### src/rtl/gng_ctrl.sv
// gng_ctrl - sequencer for the Gaussian noise datapath.
//
// Fetches one 48-bit uniform word per sample from the URNG, splits it into
// sign, segment index (leading-zero count of u[46:32] plus u[31:29]) and the
// polynomial operand u[28:14]. The operands are held on the datapath until
// dp_done, the magnitude is saturated to 15 bits and signed, and the sample is
// pushed into a small output FIFO read through a valid/ready interface.
//
// Ports:
//   clk, rst            clock (rising edge), asynchronous active-low reset
//   enable              keep generating samples while high
//   urng_data/valid     uniform word input; urng_ready accepts it
//   dp_dataa/segment    operands presented to the datapath (held stable)
//   dp_result/done      datapath magnitude and completion strobe
//   noise_data/valid    FIFO head (signed sample) and non-empty flag
//   noise_ready         consumer pops the FIFO head
//   busy                FSM is not idle
//   timeout_err         sticky datapath-timeout flag
//   sample_cnt          wrapping count of samples pushed into the FIFO
module gng_ctrl #(
    parameter int TIMEOUT    = 64,
    parameter int FIFO_DEPTH = 4
) (
    input  logic        clk,
    input  logic        rst,
    input  logic        enable,
    input  logic [47:0] urng_data,
    input  logic        urng_valid,
    output logic        urng_ready,
    output logic [14:0] dp_dataa,
    output logic [6:0]  dp_segment,
    input  logic [15:0] dp_result,
    input  logic        dp_done,
    output logic [15:0] noise_data,
    output logic        noise_valid,
    input  logic        noise_ready,
    output logic        busy,
    output logic        timeout_err,
    output logic [31:0] sample_cnt
);

    localparam int AW = (FIFO_DEPTH > 1) ? $clog2(FIFO_DEPTH) : 1;

    localparam logic [2:0] S_IDLE   = 3'd0;
    localparam logic [2:0] S_FETCH  = 3'd1;
    localparam logic [2:0] S_SETTLE = 3'd2;
    localparam logic [2:0] S_WAIT   = 3'd3;
    localparam logic [2:0] S_PUSH   = 3'd4;

    // Leading zeros of the 15-bit exponent field; an all-zero field clamps to 15.
    function automatic logic [3:0] count_lz(input logic [14:0] f);
        logic [3:0] n;
        logic       found;
        n     = 4'd15;
        found = 1'b0;
        for (int i = 14; i >= 0; i--) begin
            if (!found && f[i]) begin
                n     = 4'(14 - i);
                found = 1'b1;
            end
        end
        return n;
    endfunction

    // Clamp the unsigned magnitude to 15 bits so negation never yields -32768.
    function automatic logic signed [15:0] sign_sat(input logic sgn, input logic [15:0] res);
        logic [15:0] mag;
        mag = (res > 16'h7FFF) ? 16'h7FFF : res;
        return sgn ? $signed(~mag + 16'd1) : $signed(mag);
    endfunction

    logic [2:0]  state_q,      state_d;
    logic [7:0]  wait_cnt_q,   wait_cnt_d;
    logic [14:0] dataa_q,      dataa_d;
    logic [6:0]  segment_q,    segment_d;
    logic        sign_q,       sign_d;
    logic [15:0] result_q,     result_d;
    logic        timeout_q,    timeout_d;
    logic [31:0] sample_cnt_q, sample_cnt_d;
    logic [AW:0] wr_ptr_q,     wr_ptr_d;
    logic [AW:0] rd_ptr_q,     rd_ptr_d;
    logic [15:0] mem_q [FIFO_DEPTH];
    logic [15:0] mem_d [FIFO_DEPTH];

    logic [AW:0]        fifo_count;
    logic               fifo_full;
    logic               pop;
    logic signed [15:0] push_sample;
    logic               unused_bits;

    assign unused_bits = ^urng_data[13:0];

    assign fifo_count  = wr_ptr_q - rd_ptr_q;
    assign fifo_full   = (fifo_count == (AW + 1)'(FIFO_DEPTH));
    assign noise_valid = (wr_ptr_q != rd_ptr_q);
    assign pop         = noise_valid && noise_ready;
    assign push_sample = sign_sat(sign_q, result_q);

    assign noise_data  = mem_q[rd_ptr_q[AW-1:0]];
    assign urng_ready  = (state_q == S_FETCH);
    assign busy        = (state_q != S_IDLE);
    assign dp_dataa    = dataa_q;
    assign dp_segment  = segment_q;
    assign timeout_err = timeout_q;
    assign sample_cnt  = sample_cnt_q;

    always_comb begin
        state_d      = state_q;
        wait_cnt_d   = wait_cnt_q;
        dataa_d      = dataa_q;
        segment_d    = segment_q;
        sign_d       = sign_q;
        result_d     = result_q;
        timeout_d    = timeout_q;
        sample_cnt_d = sample_cnt_q;
        wr_ptr_d     = wr_ptr_q;
        rd_ptr_d     = rd_ptr_q;
        mem_d        = mem_q;

        if (pop) begin
            rd_ptr_d = rd_ptr_q + 1'b1;
        end

        case (state_q)
            S_IDLE: begin
                if (enable && !fifo_full) begin
                    state_d = S_FETCH;
                end
            end
            S_FETCH: begin
                // A word offered in the same cycle enable drops is still taken.
                if (urng_valid) begin
                    sign_d     = urng_data[47];
                    dataa_d    = urng_data[28:14];
                    segment_d  = {count_lz(urng_data[46:32]), urng_data[31:29]};
                    wait_cnt_d = 8'd0;
                    state_d    = S_SETTLE;
                end else if (!enable) begin
                    state_d = S_IDLE;
                end
            end
            S_SETTLE: begin
                // dp_done may still reflect the previous operands here.
                state_d = S_WAIT;
            end
            S_WAIT: begin
                if (dp_done) begin
                    result_d = dp_result;
                    state_d  = S_PUSH;
                end else if (wait_cnt_q == 8'(TIMEOUT - 1)) begin
                    timeout_d = 1'b1;
                    state_d   = S_IDLE;
                end else begin
                    wait_cnt_d = wait_cnt_q + 8'd1;
                end
            end
            S_PUSH: begin
                mem_d[wr_ptr_q[AW-1:0]] = push_sample;
                wr_ptr_d     = wr_ptr_q + 1'b1;
                sample_cnt_d = sample_cnt_q + 32'd1;
                // Space remains after this push unless it fills the last slot
                // without a simultaneous pop.
                if (enable && (pop || (fifo_count != (AW + 1)'(FIFO_DEPTH - 1)))) begin
                    state_d = S_FETCH;
                end else begin
                    state_d = S_IDLE;
                end
            end
            default: state_d = S_IDLE;
        endcase
    end

    always_ff @(posedge clk or negedge rst) begin
        if (!rst) begin
            state_q      <= S_IDLE;
            wait_cnt_q   <= 8'd0;
            dataa_q      <= 15'd0;
            segment_q    <= 7'd0;
            sign_q       <= 1'b0;
            result_q     <= 16'd0;
            timeout_q    <= 1'b0;
            sample_cnt_q <= 32'd0;
            wr_ptr_q     <= '0;
            rd_ptr_q     <= '0;
            for (int i = 0; i < FIFO_DEPTH; i++) begin
                mem_q[i] <= 16'd0;
            end
        end else begin
            state_q      <= state_d;
            wait_cnt_q   <= wait_cnt_d;
            dataa_q      <= dataa_d;
            segment_q    <= segment_d;
            sign_q       <= sign_d;
            result_q     <= result_d;
            timeout_q    <= timeout_d;
            sample_cnt_q <= sample_cnt_d;
            wr_ptr_q     <= wr_ptr_d;
            rd_ptr_q     <= rd_ptr_d;
            for (int i = 0; i < FIFO_DEPTH; i++) begin
                mem_q[i] <= mem_d[i];
            end
        end
    end

endmodule

### config.mk
export PLATFORM = ihp-sg13g2
export DESIGN_NAME = gng_ctrl
export DESIGN_NICKNAME = d
export VERILOG_FILES = /design/src/rtl/gng_ctrl.sv
export SDC_FILE = /design/constraint.sdc
export NUM_CORES = 1
export LEC_CHECK = 0
export ABC_AREA = 1
export BUFFER_PORTS_ARGS = -buffer_cell sg13g2_buf_1
export CORE_ASPECT_RATIO = 0.6
export CORE_MARGIN = 22
export CORE_UTILIZATION = 39
export CTS_CLUSTER_SIZE = 4
export DETAILED_ROUTE_END_ITERATION = 8
export PLACE_DENSITY = 0.6
export SYNTH_ARGS = -nofsm -noshare
export SYNTH_HDL_FRONTEND = slang
export SYNTH_SLANG_ARGS = --single-unit
### constraint.sdc
create_clock -name clk -period 2.6 [get_ports clk]
set_input_delay 0 -clock clk [delete_from_list [all_inputs] [get_ports clk]]
set_output_delay 0 -clock clk [all_outputs]
set_load 0.01 [all_outputs]
==> results.md, run 1 <==
- Outcome: finished, violations left
- Violations in the final reports: max-fanout violations
- Drt initial violations: roughly 270
- Clock Skew: 0.00745 ns
- Count of warnings emitted by yosys: 1
- Via count of the first global-routing pass: 6,216
- Slew of the pin with the lowest slew margin: between 0.5 and 0.6 ns
- Final standard cell area without fillers: 16,300 um^2
- Cell-by-cell listing of the critical path: nand2_1 -> inv_1 -> nand2_1 -> nor2_1 -> nand4_1 -> nor3_2 -> nand3_1 -> nor3_2 -> nand3_1 -> nand2_1 -> nand2_1
- Synthesized-area fraction occupied by xor and xnor cells: under 10%
- Main combinational cell family by area after synthesis: simple AND/OR/NAND/NOR gates
- Critical-path cell with the highest stage delay: sg13g2_nand4_1
- Fraction of synthesized cell area taken by the top area cell type: 59.1%
- Commonest non-fill, non-tap cells in the layout: 195 x sg13g2_buf_1, 153 x sg13g2_dfrbpq_1, 107 x sg13g2_nor2_1, 73 x sg13g2_a21oi_1, 65 x sg13g2_inv_1
- Startpoint class of the critical path: flop
- Count of antenna-violating nets left after detailed routing: 0
- Sequential area share after synthesis: around 60%
- Headroom to the max-slew limit: 76.2%
- Maximum clock frequency: ~0.53 GHz
- Critical Setup Path Class: flop to flop
- Maximum fanout count along the critical path: 5
- Placer's final routability congestion estimate: about 0.56
- Setup violations, final: 0
- Fraction of final layout cells sized beyond drive strength 1: ~5.7%
- I/O Pins: about 140
- Simple-gate area share of the yosys netlist: between 10% and 20%
- Setup Buffers After CTS: 0
- Synthesized-area fraction occupied by ao, oa, aoi and oai cells: 11.2%
- Maximum number of buffers from clock root to sink: 3
- Wire length reported by the detailed router: 26.9 mm
- Minimum setup slack among reg-to-reg paths: roughly 0.72 ns
- Estimated wirelength of the detail-placed design: between 20 and 25 mm
- Total congestion overflow: 0
- Total instance count after detailed placement: between 800 and 900
- Pint: between 6 and 7 mW
- CTS resizes: 0
- Per-instance average area after synthesis: between 15 and 20 um^2
- Pin count of the biggest net entering global routing: 17
- Layout Nets: roughly 1,100
- Number of synthesized register bits: 153
- Maximum vdd ir drop: 6140 uV
- Post-Syn Area: between 10,000 and 15,000 um^2
- Reg area: about 7500 um^2
- Biggest cell delay along the critical path: 0.30 ns
- Tap Cells: 0
- Required time of the worst setup path: approximately 2.9 ns
- Number of core rows: 36
- Net switching power: 2.35 mW
- Endpoints failing hold: 0
- Die boundary width: approximately 280 um
- Die outline area: approximately 51,000 um^2
- Clock insertion delay at the later pin of the skew report: between 0.3 and 0.4 ns
- Leakage dissipation: about 1100 nW
- Die outline height: 184 um
- Type of destination of the critical path: flop
- Net switching fraction of the power: between 20% and 30%
- Post-Route Setup TNS: 0 ns
- Total routing resource utilization after global routing: under 10%
- Clock tree from TritonCTS: built
- Clk slew on worst S/H paths: 0.03 ns
- Root buffer selected by CTS: sg13g2_buf_8
- Placeable core region: about 32,000 um^2
- Most common cell after layout, fill and taps aside: sg13g2_buf_1
- Cell count after synthesis: just over 700
- Post-synth cell types: 25
- Number of antenna violations at the first check in global routing: 0
- Sinks on Clock Net: ~150
- Final Power: between 9 and 10 mW
- Core Util, Final: around half
- Area of combinational cells with multiple inputs: roughly 4600 um^2
- Leading area contributor after synthesis: sg13g2_dfrbpq_1
- Number of design rule violations left after detail routing: 0
- Placed cell areas: 13,900 um^2
- Relative contribution of combinational cells to total power: approximately 22%
- Vias: 5,731
- Number of max-fanout violations in the final report: 1
- Number of CTS-inserted buffers: 49
- Layout Cells excl Fill: about 1,000
- Number of levels the H-tree was split into: 5
- Global-route wire length before repair: between 40 and 50 mm
- Period utilization: ~72%
- Relative contribution of the clock network to total power: between 20% and 30%
- Detailed-router iteration count before antenna repair: 4
- Hold buffer count at cts: 54
- Initial standard-cell utilization of the core: between 40% and 50%
- RSZ-0062 raised after global routing: no
- Maximum Capacitance Violations: 0
- Post-synth net total: around 800
- Sequential group share of total power: approximately 49%
- Number of inserted diodes: 0
- Mux share of post-synthesis cell area: roughly 4.1%
- Prevailing post-synth register cell: sg13g2_dfrbpq_1
- Arrival @ worst endpoint: approximately 2.1 ns
- Number of max-slew violations in the final report: 0
- Final period demand of the worst path: between 1.5 and 2 ns
- Number of inserted filler cells in the final layout: roughly 1,800
- Number of port buffers: 129
- Power density over cell area: between 500 and 600 nW/um^2
- Most prevalent standard cell on the critical path: sg13g2_nand2_1
- Average wire per standard cell: 27.0 um
- Synth area leaders: sg13g2_dfrbpq_1 59%, sg13g2_nor2_1 6.1%, sg13g2_a21oi_1 5.2%
- Layout-stage area growth over the synthesis result: 28.6%
- Post-detailed-route via-to-cell ratio: roughly 5.7
- Type of the tightest min-delay check: input pin to flop
## stage by stage
stage | setup slack, ns | hold WS [ns]
6_report | 0.724 | 0.0407
5_1_grt | 0.473 | 0.0181
4_1_cts | 0.697 | 0.000181
3_5_place_dp | 0.702 | 0.166
3_3_place_gp | 0.755 | 0.167
2_1_floorplan | 1.00 | 0.0970
## per-layer routing
metal | GRT usage (%) | routed length [um] | vias up
Metal1 | - | - | 3076
Metal2 | 15.7 | 13100 | 2600
Metal3 | 13.0 | 13500 | 55
Metal4 | 0 | 276 | 0
Metal5 | 0 | 0 | -
## registers in the layout, indices dropped and copies added, names as in the netlist, 7 cells and up
name and count:
result_q 16, dp_segment 7, sample_cnt 32, mem_q 64, dp_dataa 15, wait_cnt_q 8
## cell usage after synthesis, types with 3 or more instances
library cell     number
sg13g2_nand2b_1      10
sg13g2_nand2_1       53
sg13g2_nor4_1         3
sg13g2_nand3_1       29
sg13g2_nor3_1        20
sg13g2_nor2b_1       18
sg13g2_dfrbpq_1     153
sg13g2_inv_1         58
sg13g2_a22oi_1       17
sg13g2_buf_1         30
sg13g2_a21oi_1       73
sg13g2_nor3_2         3
sg13g2_nand4_1        7
sg13g2_xor2_1        17
sg13g2_a21o_1         3
sg13g2_mux2_1        29
sg13g2_xnor2_1       24
sg13g2_o21ai_1       56
sg13g2_nor2_1       107
## kinds of logic after synthesis
kind of cell | count (synthesis)
simple gates | 255
flops | 153
xor+xnor | 41
mux | 29
buf+inv | 91
compound gates | 151
## power groups by stage
stage | Clock, mW | Combinational [mW] | Sequential [mW]
2_1_floorplan | 0 | 1.24 | 4.48
5_1_grt | 2.80 | 2.33 | 4.58
6_report | 2.66 | 2.06 | 4.52
3_3_place_gp | 0 | 1.97 | 4.53
4_1_cts | 2.68 | 2.09 | 4.52
3_5_place_dp | 0 | 1.98 | 4.54
## layout make-up
cell class | count | share of cell area (%)
multi-input cells | 476 | 28.3
flip-flops and latches | 153 | 45.9
clock buffers | 49 | 9.22
inverters | 60 | 2.07
repair buffers | 252 | 14.2
clock inverters | 7 | 0.233
## worst max-delay path: cells and delay by family, from the launching register on
family,cells,cell delay (ns)
DFF,1,0.21
and+or+nand+nor,10,1.50
buffers and inverters,1,0.04
## worst paths after layout
check | cells past startpoint | from | endpoint
max in group asynchronous | 6 | rst | mem_q[33]
worst min register to register | 1 | sample_cnt[31] | sample_cnt[31]
worst min-delay path | 5 | urng_valid | state_q[1]
worst max register to register | 11 | sample_cnt[6] | sample_cnt[30]
min in group asynchronous | 2 | rst | result_q[10]
worst max-delay path | 11 | sample_cnt[6] | sample_cnt[30]
(Power assumes the default switching activity.)
==> run 2: changes to the inputs <==
ABC_AREA = 0   (was 1)
PLACE_DENSITY = 0.62   (was 0.6)
clock period = 1.7 ns   (was 2.6 ns; I/O delays follow)
==> run 2 against run 1 <==
Net effect: the flow still finishes with violations (max-fanout violations); sequential share of layout area is 0.81 points lower; via count is 3.4% lower; flip-flop and latch count stayed put; global-route usage is 0.39 points lower; clock power is 52% higher; largest cell class unchanged.
==> results.md, run 2 <==
- I/O Pins: 144 (unchanged)
- Clock Skew: 0.00873 ns (+0.00127 ns)
- Post-synth cell types: 34 (+36%)
- Detailed-router iteration count before antenna repair: 4 (unchanged)
- Count of warnings emitted by yosys: 1 (unchanged)
- Maximum vdd ir drop: 9560 uV (+56%)
- Maximum fanout count along the critical path: 4 (-1)
- Number of inserted diodes: 0 (unchanged)
- Setup Buffers After CTS: 0 (unchanged)
- Sequential group share of total power: 49.4% (+0.5 points)
- Leading area contributor after synthesis: sg13g2_dfrbpq_1
- Die outline area: 52,000 um^2 (+2.3%)
- Layout-stage area growth over the synthesis result: 27.3%
- Sequential area share after synthesis: 57.4% (-1.6 points)
- Clock tree from TritonCTS: built
- Power density over cell area: 845 nW/um^2 (+49%)
- Number of antenna violations at the first check in global routing: 0 (unchanged)
- Post-Syn Area: 13,000 um^2 (+2.8%)
- Post-detailed-route via-to-cell ratio: 5.88 (+2.3%)
- Largest register by flop count: mem_q
- Relative contribution of combinational cells to total power: 21.8% (-0.5 points)
- Endpoints failing hold: 0 (unchanged)
- Clk slew on worst S/H paths: 0.03 ns (about the same)
- Outcome: finished, violations left
- Type of the tightest min-delay check: input pin to asynchronous set/reset pin
- RSZ-0062 raised after global routing: no
- Total congestion overflow: 0 (unchanged)
- Leading post-synthesis cells by instance count: 153 x sg13g2_dfrbpq_1, 96 x sg13g2_nand2_1, 93 x sg13g2_o21ai_1
- Maximum Capacitance Violations: 0 (unchanged)
- Worst path setup slack after routing: 0.132 ns (-0.592 ns)
- Wire length reported by the detailed router: 25.6 mm (-4.8%)
- Critical Setup Path Class: input pin to flop
- Most repeated cell in the gate-level netlist after synthesis: sg13g2_dfrbpq_1
- Final Power: 14.0 mW (+52%)
- Headroom to the max-slew limit: 86.7% (+11 points)
- Final period demand of the worst path: 1.57 ns
- Maximum number of buffers from clock root to sink: 3 (unchanged)
- Startpoint class of the critical path: input pin
- Pin count of the biggest net entering global routing: 17 (unchanged)
- Placer's final routability congestion estimate: 0.479 (-15%)
- Die outline height: 186 um (+1.1%)
- Count of antenna-violating nets left after detailed routing: 0 (unchanged)
- Post-Route Setup TNS: 0 ns (unchanged)
- Tap Cells: 0 (unchanged)
- Root buffer selected by CTS: sg13g2_buf_8
- Type of destination of the critical path: flop
- Setup violations, final: 0 (unchanged)
- Net switching power: 3.31 mW (+40%)
- Net switching fraction of the power: 23.6% (-1.9 points)
- Fraction of final layout cells sized beyond drive strength 1: 7.33% (+1.6 points)
- Number of CTS-inserted buffers: 49 (unchanged)
- Period utilization: between 90% and 100%
- Number of port buffers: 129 (unchanged)
- Reg area: 7500 um^2 (unchanged)
- Sinks on Clock Net: 153 (unchanged)
- Layout Nets: 1,006 (-5.3%)
- Most common cell after layout, fill and taps aside: sg13g2_buf_1
- Maximum clock frequency: 0.638 GHz
- Number of max-fanout violations in the final report: 1 (unchanged)
- Number of max-slew violations in the final report: 0 (unchanged)
- Relative contribution of the clock network to total power: 28.8% (about the same)
- Required time of the worst setup path: 1.94 ns (-0.91 ns)
- Initial standard-cell utilization of the core: 39.6% (-0.55 points)
- Leakage dissipation: 1140 nW (+6.5%)
- Violations in the final reports: max-fanout violations
- Area of combinational cells with multiple inputs: 5060 um^2 (+9.4%)
- Number of levels the H-tree was split into: 5 (unchanged)
- Synth area leaders: sg13g2_dfrbpq_1 57%, sg13g2_o21ai_1 6.5%, sg13g2_nand2_1 5.3%
- Per-instance average area after synthesis: 19.7 um^2 (+12%)
- Slew of the pin with the lowest slew margin: 0.334 ns (-0.264 ns)
- Number of flip-flops under the largest register name: 64 (unchanged)
- Average wire per standard cell: 27.2 um (+0.84%)
- Number of design rule violations left after detail routing: 0 (unchanged)
- Number of core rows: 37 (+2.8%)
- Prevailing post-synth register cell: sg13g2_dfrbpq_1
- Estimated wirelength of the detail-placed design: 19.4 mm (-3.1%)
- Number of inserted filler cells in the final layout: 1,847 (+4.7%)
- Arrival @ worst endpoint: 1.80 ns (-0.32 ns)
- Commonest non-fill, non-tap cells in the layout: 206 x sg13g2_buf_1, 153 x sg13g2_dfrbpq_1, 96 x sg13g2_nand2_1, 93 x sg13g2_o21ai_1, 51 x sg13g2_dlygate4sd3_1
- Fraction of synthesized cell area taken by the top area cell type: 57.4% (-1.6 points)
- Vias: 5,535 (-3.4%)
- Total routing resource utilization after global routing: 6.72% (-0.39 points)
- Post-synth net total: 732 (-7.3%)
- Placement Setup Slack: 0.181 ns (-0.522 ns)
- Pint: 10.7 mW (+56%)
- Placeable core region: 33,000 um^2 (+4.3%)
- Drt initial violations: 193 (-28%)
- Die boundary width: 280 um (+1.2%)
- Cell count after synthesis: 662 (-8.1%)
- Number of synthesized register bits: 153 (unchanged)
- Clock insertion delay at the later pin of the skew report: 0.37 ns (about the same)
- Via count of the first global-routing pass: 6,046 (-2.7%)
- Global-route wire length before repair: 40.5 mm (-2.7%)
run 2: cell types whose count changed in the layout (fill, tap and decap cells not counted), moves of 16 or more:
cell	before	now
sg13g2_nand2_1	53	96
sg13g2_nor2_1	107	33
sg13g2_o21ai_1	56	93
sg13g2_mux4_1	0	16
sg13g2_inv_1	65	24
sg13g2_a21oi_1	73	14
run 2: power groups by stage:
stage,clock [mW],sequential [mW],combinational [mW]
finish,4.04,6.93,3.06
global route,4.27,7.04,3.40
CTS,4.09,6.94,3.11
floorplan,0,6.82,2.21
global placement,0,6.96,2.98
detailed placement,0,6.98,3.01
run 2: cell families (layout without fill, tap and decap cells):
group                     Yosys count  after routing  synth area share, %
AOI/OAI and AO/OA                 114            114                 8.09
xor gates and xnor gates           48             48                 5.34
buffers and inverters              62            341                 3.80
DFF                               153            153                 57.4
muxes                              51             51                 9.55
and+or+nand+nor                   234            234                 15.8
run 2: routing by layer:
layer | routed length [um] | part of all wire, % | track usage [%]
Metal4 | 197 | 0.77 | 0
Metal2 | 14000 | 55 | 16.6
Metal5 | 0 | 0 | 0
Metal3 | 11400 | 45 | 10.9
run 2: worst paths after layout:
path	start	end	slack, ns	cells after the start
setup / recovery	urng_data[46]	dp_segment[5]	0.13	7
hold / removal	rst	sample_cnt[9]	0.009	1
setup reg to reg	result_q[0]	mem_q[62]	0.18	5
hold reg to reg	sample_cnt[31]	sample_cnt[31]	0.27	1
max in group asynchronous	rst	mem_q[40]	1.17	3
min in group clk	dp_result[13]	result_q[13]	0.17	4
run 2: what timing repair did:
action                     CTS  global route
hold buffers                51             0
setup endpoints to repair    0             0
gates resized for setup      0             0
hold endpoints to repair    48             0
run 2: cell type report:
| class | instances | area share, % |
|---|---|---|
| Sequential cell | 153 | 45.1 |
| Multi-Input combinational cell | 447 | 30.4 |
| Timing Repair Buffer | 268 | 14.6 |
| Clock buffer | 49 | 9.05 |
| Inverter | 17 | 0.557 |
| Clock inverter | 7 | 0.229 |
run 2: stage by stage:
step	hold WS (ns)	util, %	cells	cell area (um^2)
floorplan	0.0956	-	662	13000
global placement	0.157	43.2	834	14200
detailed placement	0.160	43.2	834	14200
CTS	0.0308	50.4	941	16600
global route	0.0518	50.4	941	16600
finish	0.00917	50.4	941	16600
run 2: critical path: stages:
cell                  delay (ns)
sg13g2_dlygate4sd3_1        0.38
sg13g2_buf_1                0.10
sg13g2_nor4_1               0.30
sg13g2_dlygate4sd3_1        0.48
sg13g2_o21ai_1              0.06
sg13g2_dlygate4sd3_1        0.41
sg13g2_o21ai_1              0.08
==> run 3: changes to the inputs <==
==> constraint.sdc (replaced) <==
create_clock -name clk -period 1.7 [get_ports clk]
set_input_delay 0.17 -clock clk [delete_from_list [all_inputs] [get_ports clk]]
set_output_delay 0.17 -clock clk [all_outputs]
set_load 0.01 [all_outputs]
==> run 3 against run 2 <==
Net effect: the run still ends with max-fanout violations unresolved; cell count decreased by 2.6%; power decreased by 0.14%; sequential share of layout area rose by 0.69 points; clock-buffer cell count is the same; clock skew is 0.0026 ns higher; worst setup slack improved by 0.11 ns; flip-flop and latch count unchanged; worst hold slack better by 0.050 ns; sequential power hardly changed; maximum frequency grew 7.6%; utilization fell by 0.75 points; critical endpoint is now noise_data[10]; largest power group unchanged.
==> results.md, run 3 (same netlist as run 2, synthesis figures left out) <==
- Outcome: finished, violations left
- Violations in the final reports: max-fanout violations
- Number of design rule violations left after detail routing: 0 (unchanged)
- Detailed-router iteration count before antenna repair: 4 (unchanged)
- Critical Setup Path Class: flop to output port
- Count of antenna-violating nets left after detailed routing: 0 (unchanged)
- Commonest non-fill, non-tap cells in the layout: 189 x sg13g2_buf_1, 152 x sg13g2_dfrbpq_1, 96 x sg13g2_nand2_1, 93 x sg13g2_o21ai_1
- Number of core rows: 37 (unchanged)
- RSZ-0062 raised after global routing: no
- Number of inserted diodes: 0 (unchanged)
- Slew of the pin with the lowest slew margin: 0.403 ns (+0.0692 ns)
- Post-detailed-route via-to-cell ratio: 5.92 (+0.73%)
- Die outline height: 186 um (unchanged)
- Endpoints failing hold: 0 (unchanged)
- Via count of the first global-routing pass: 5,903 (-2.4%)
- Type of destination of the critical path: output port
- I/O Pins: 144 (unchanged)
- Number of CTS-inserted buffers: 49 (unchanged)
- Number of max-slew violations in the final report: 0 (unchanged)
- Initial standard-cell utilization of the core: 39.6% (unchanged)
- Maximum Capacitance Violations: 0 (unchanged)
- Fraction of final layout cells sized beyond drive strength 1: 8.51% (+1.2 points)
- Drt initial violations: 144 (-25%)
- Global-route wire length before repair: 39.8 mm (-1.7%)
- Estimated wirelength of the detail-placed design: 19.4 mm (+0.23%)
- Power density over cell area: 856 nW/um^2 (+1.4%)
- Pin count of the biggest net entering global routing: 17 (unchanged)
- Most common cell after layout, fill and taps aside: sg13g2_buf_1
- Average wire per standard cell: 27.8 um (+2.0%)
- Layout-stage area growth over the synthesis result: 25.4%
- Required time of the worst setup path: 1.53 ns (-0.41 ns)
- Final period demand of the worst path: 1.46 ns (-0.111 ns)
- Worst hold path depth: 3
- Clock tree from TritonCTS: built
- Startpoint class of the critical path: flop
- Tap Cells: 0 (unchanged)
- Largest register by flop count: mem_q
- Number of antenna violations at the first check in global routing: 0 (unchanged)
- Number of levels the H-tree was split into: 5 (unchanged)
- Root buffer selected by CTS: sg13g2_buf_8
- Wire length reported by the detailed router: 25.5 mm (-0.64%)
- Period utilization: 85.7% (-6.5 points)
- Maximum vdd ir drop: 21,000 uV (+120%)
- Die outline area: 52,000 um^2 (unchanged)
- Maximum number of buffers from clock root to sink: 3 (unchanged)
- Core Util, Final: 49.7% (-0.75 points)
- Vias: 5,433 (-1.8%)
- Number of port buffers: 129 (unchanged)
- Maximum clock frequency: 0.687 GHz (+7.6%)
- Placer's final routability congestion estimate: 0.480 (+0.19%)
- Placeable core region: 33,000 um^2 (unchanged)
- Arrival @ worst endpoint: 1.29 ns (-0.51 ns)
- Total routing resource utilization after global routing: 6.59% (-0.13 points)
- Routed length on Metal4: 117 um (-41%)
- Top Metal Used: Metal4
- Number of flip-flops under the largest register name: 64 (unchanged)
- Maximum fanout count along the critical path: 8 (+4)
- Die boundary width: 280 um (unchanged)
- Clk slew on worst S/H paths: 0.03 ns (about the same)
- WL Metal2: 13.6 mm (-2.5%)
- Reg2reg path depth: 5 (unchanged)
- Headroom to the max-slew limit: 83.9% (-2.8 points)
- Total congestion overflow: 0 (unchanged)
- Sinks on Clock Net: 153 (unchanged)
- Clock insertion delay at the later pin of the skew report: 0.37 ns (about the same)
- Leakage dissipation: 1150 nW (+1.3%)
- Post-Route Setup TNS: 0 ns (unchanged)
- Type of the tightest min-delay check: input pin to flop
- Setup violations, final: 0 (unchanged)
- Clock Skew: 0.0114 ns (+0.00263 ns)
- Layout Nets: 982 (-2.4%)
- Metal3 layer wire length in the routed design: 11.7 mm (+2.4%)
- Number of max-fanout violations in the final report: 1 (unchanged)
run 3: cell count changes in the layout (fill, tap and decap cells not counted), sizes merged:
cell         change
buf              -9
dlygate4sd3     -15
run 3: path summary, 6_finish.rpt:
kind | start | endpoint | slack (ns)
worst min-delay path | noise_ready | rd_ptr_q[0] | 0.06
worst max register to register | result_q[0] | mem_q[31] | 0.27
min in group asynchronous | rst | sample_cnt[26] | 0.27
worst min register to register | sample_cnt[31] | sample_cnt[31] | 0.27
worst max-delay path | rd_ptr_q[0] | noise_data[10] | 0.24
max in group asynchronous | rst | result_q[8] | 1.06
run 3: layout make-up:
| cell class | instances | area, um^2 |
|---|---|---|
| flip-flops and latches | 153 | 7500 |
| multi-input cells | 447 | 5060 |
| inverters | 17 | 92.5 |
| clock inverters | 7 | 38.1 |
| clock buffers | 49 | 1500 |
| repair buffers | 244 | 2180 |
| fillers | 1841 | 16600 |
run 3: power by group:
group	total, mW	internal (mW)	switching (mW)
clock network	4.06	2.80	1.26
logic	3.00	1.49	1.52
registers	6.95	6.41	0.540
total	14.0	10.7	3.31
run 3: per-stage QoR:
stage	total power [mW]	hold WS, ns	cells	instance area [um^2]	setup WS [ns]
3_5_place_dp	9.99	0.270	825	14200	0.262
2_1_floorplan	9.03	0.262	662	13000	0.433
4_1_cts	14.1	0.0449	917	16400	0.0483
5_1_grt	14.7	0.0491	917	16400	0.142
6_report	14.0	0.0593	917	16400	0.243
3_3_place_gp	9.94	0.266	825	14200	0.287
run 3: repair_timing:
item / in CTS / in global routing
hold endpoints to repair: 36 / 0
gates resized for setup: 0 / 1
hold buffers: 36 / 0
endpoints found under the setup margin: 0 / 2
setup buffers: 0 / 0
run 3: metal layers:
metal   track usage (%)  vias to the layer above
Metal5                0                        -
Metal4                0                        0
Metal3             11.2                       30
Metal2             15.6                     2462
Metal1                -                     2941
run 3: worst max-delay path, cell delays in order (launching register included):
cell and delay (ns):
sg13g2_dfrbpq_2 0.29, sg13g2_buf_4 0.23, sg13g2_mux4_1 0.28, sg13g2_buf_1 0.11
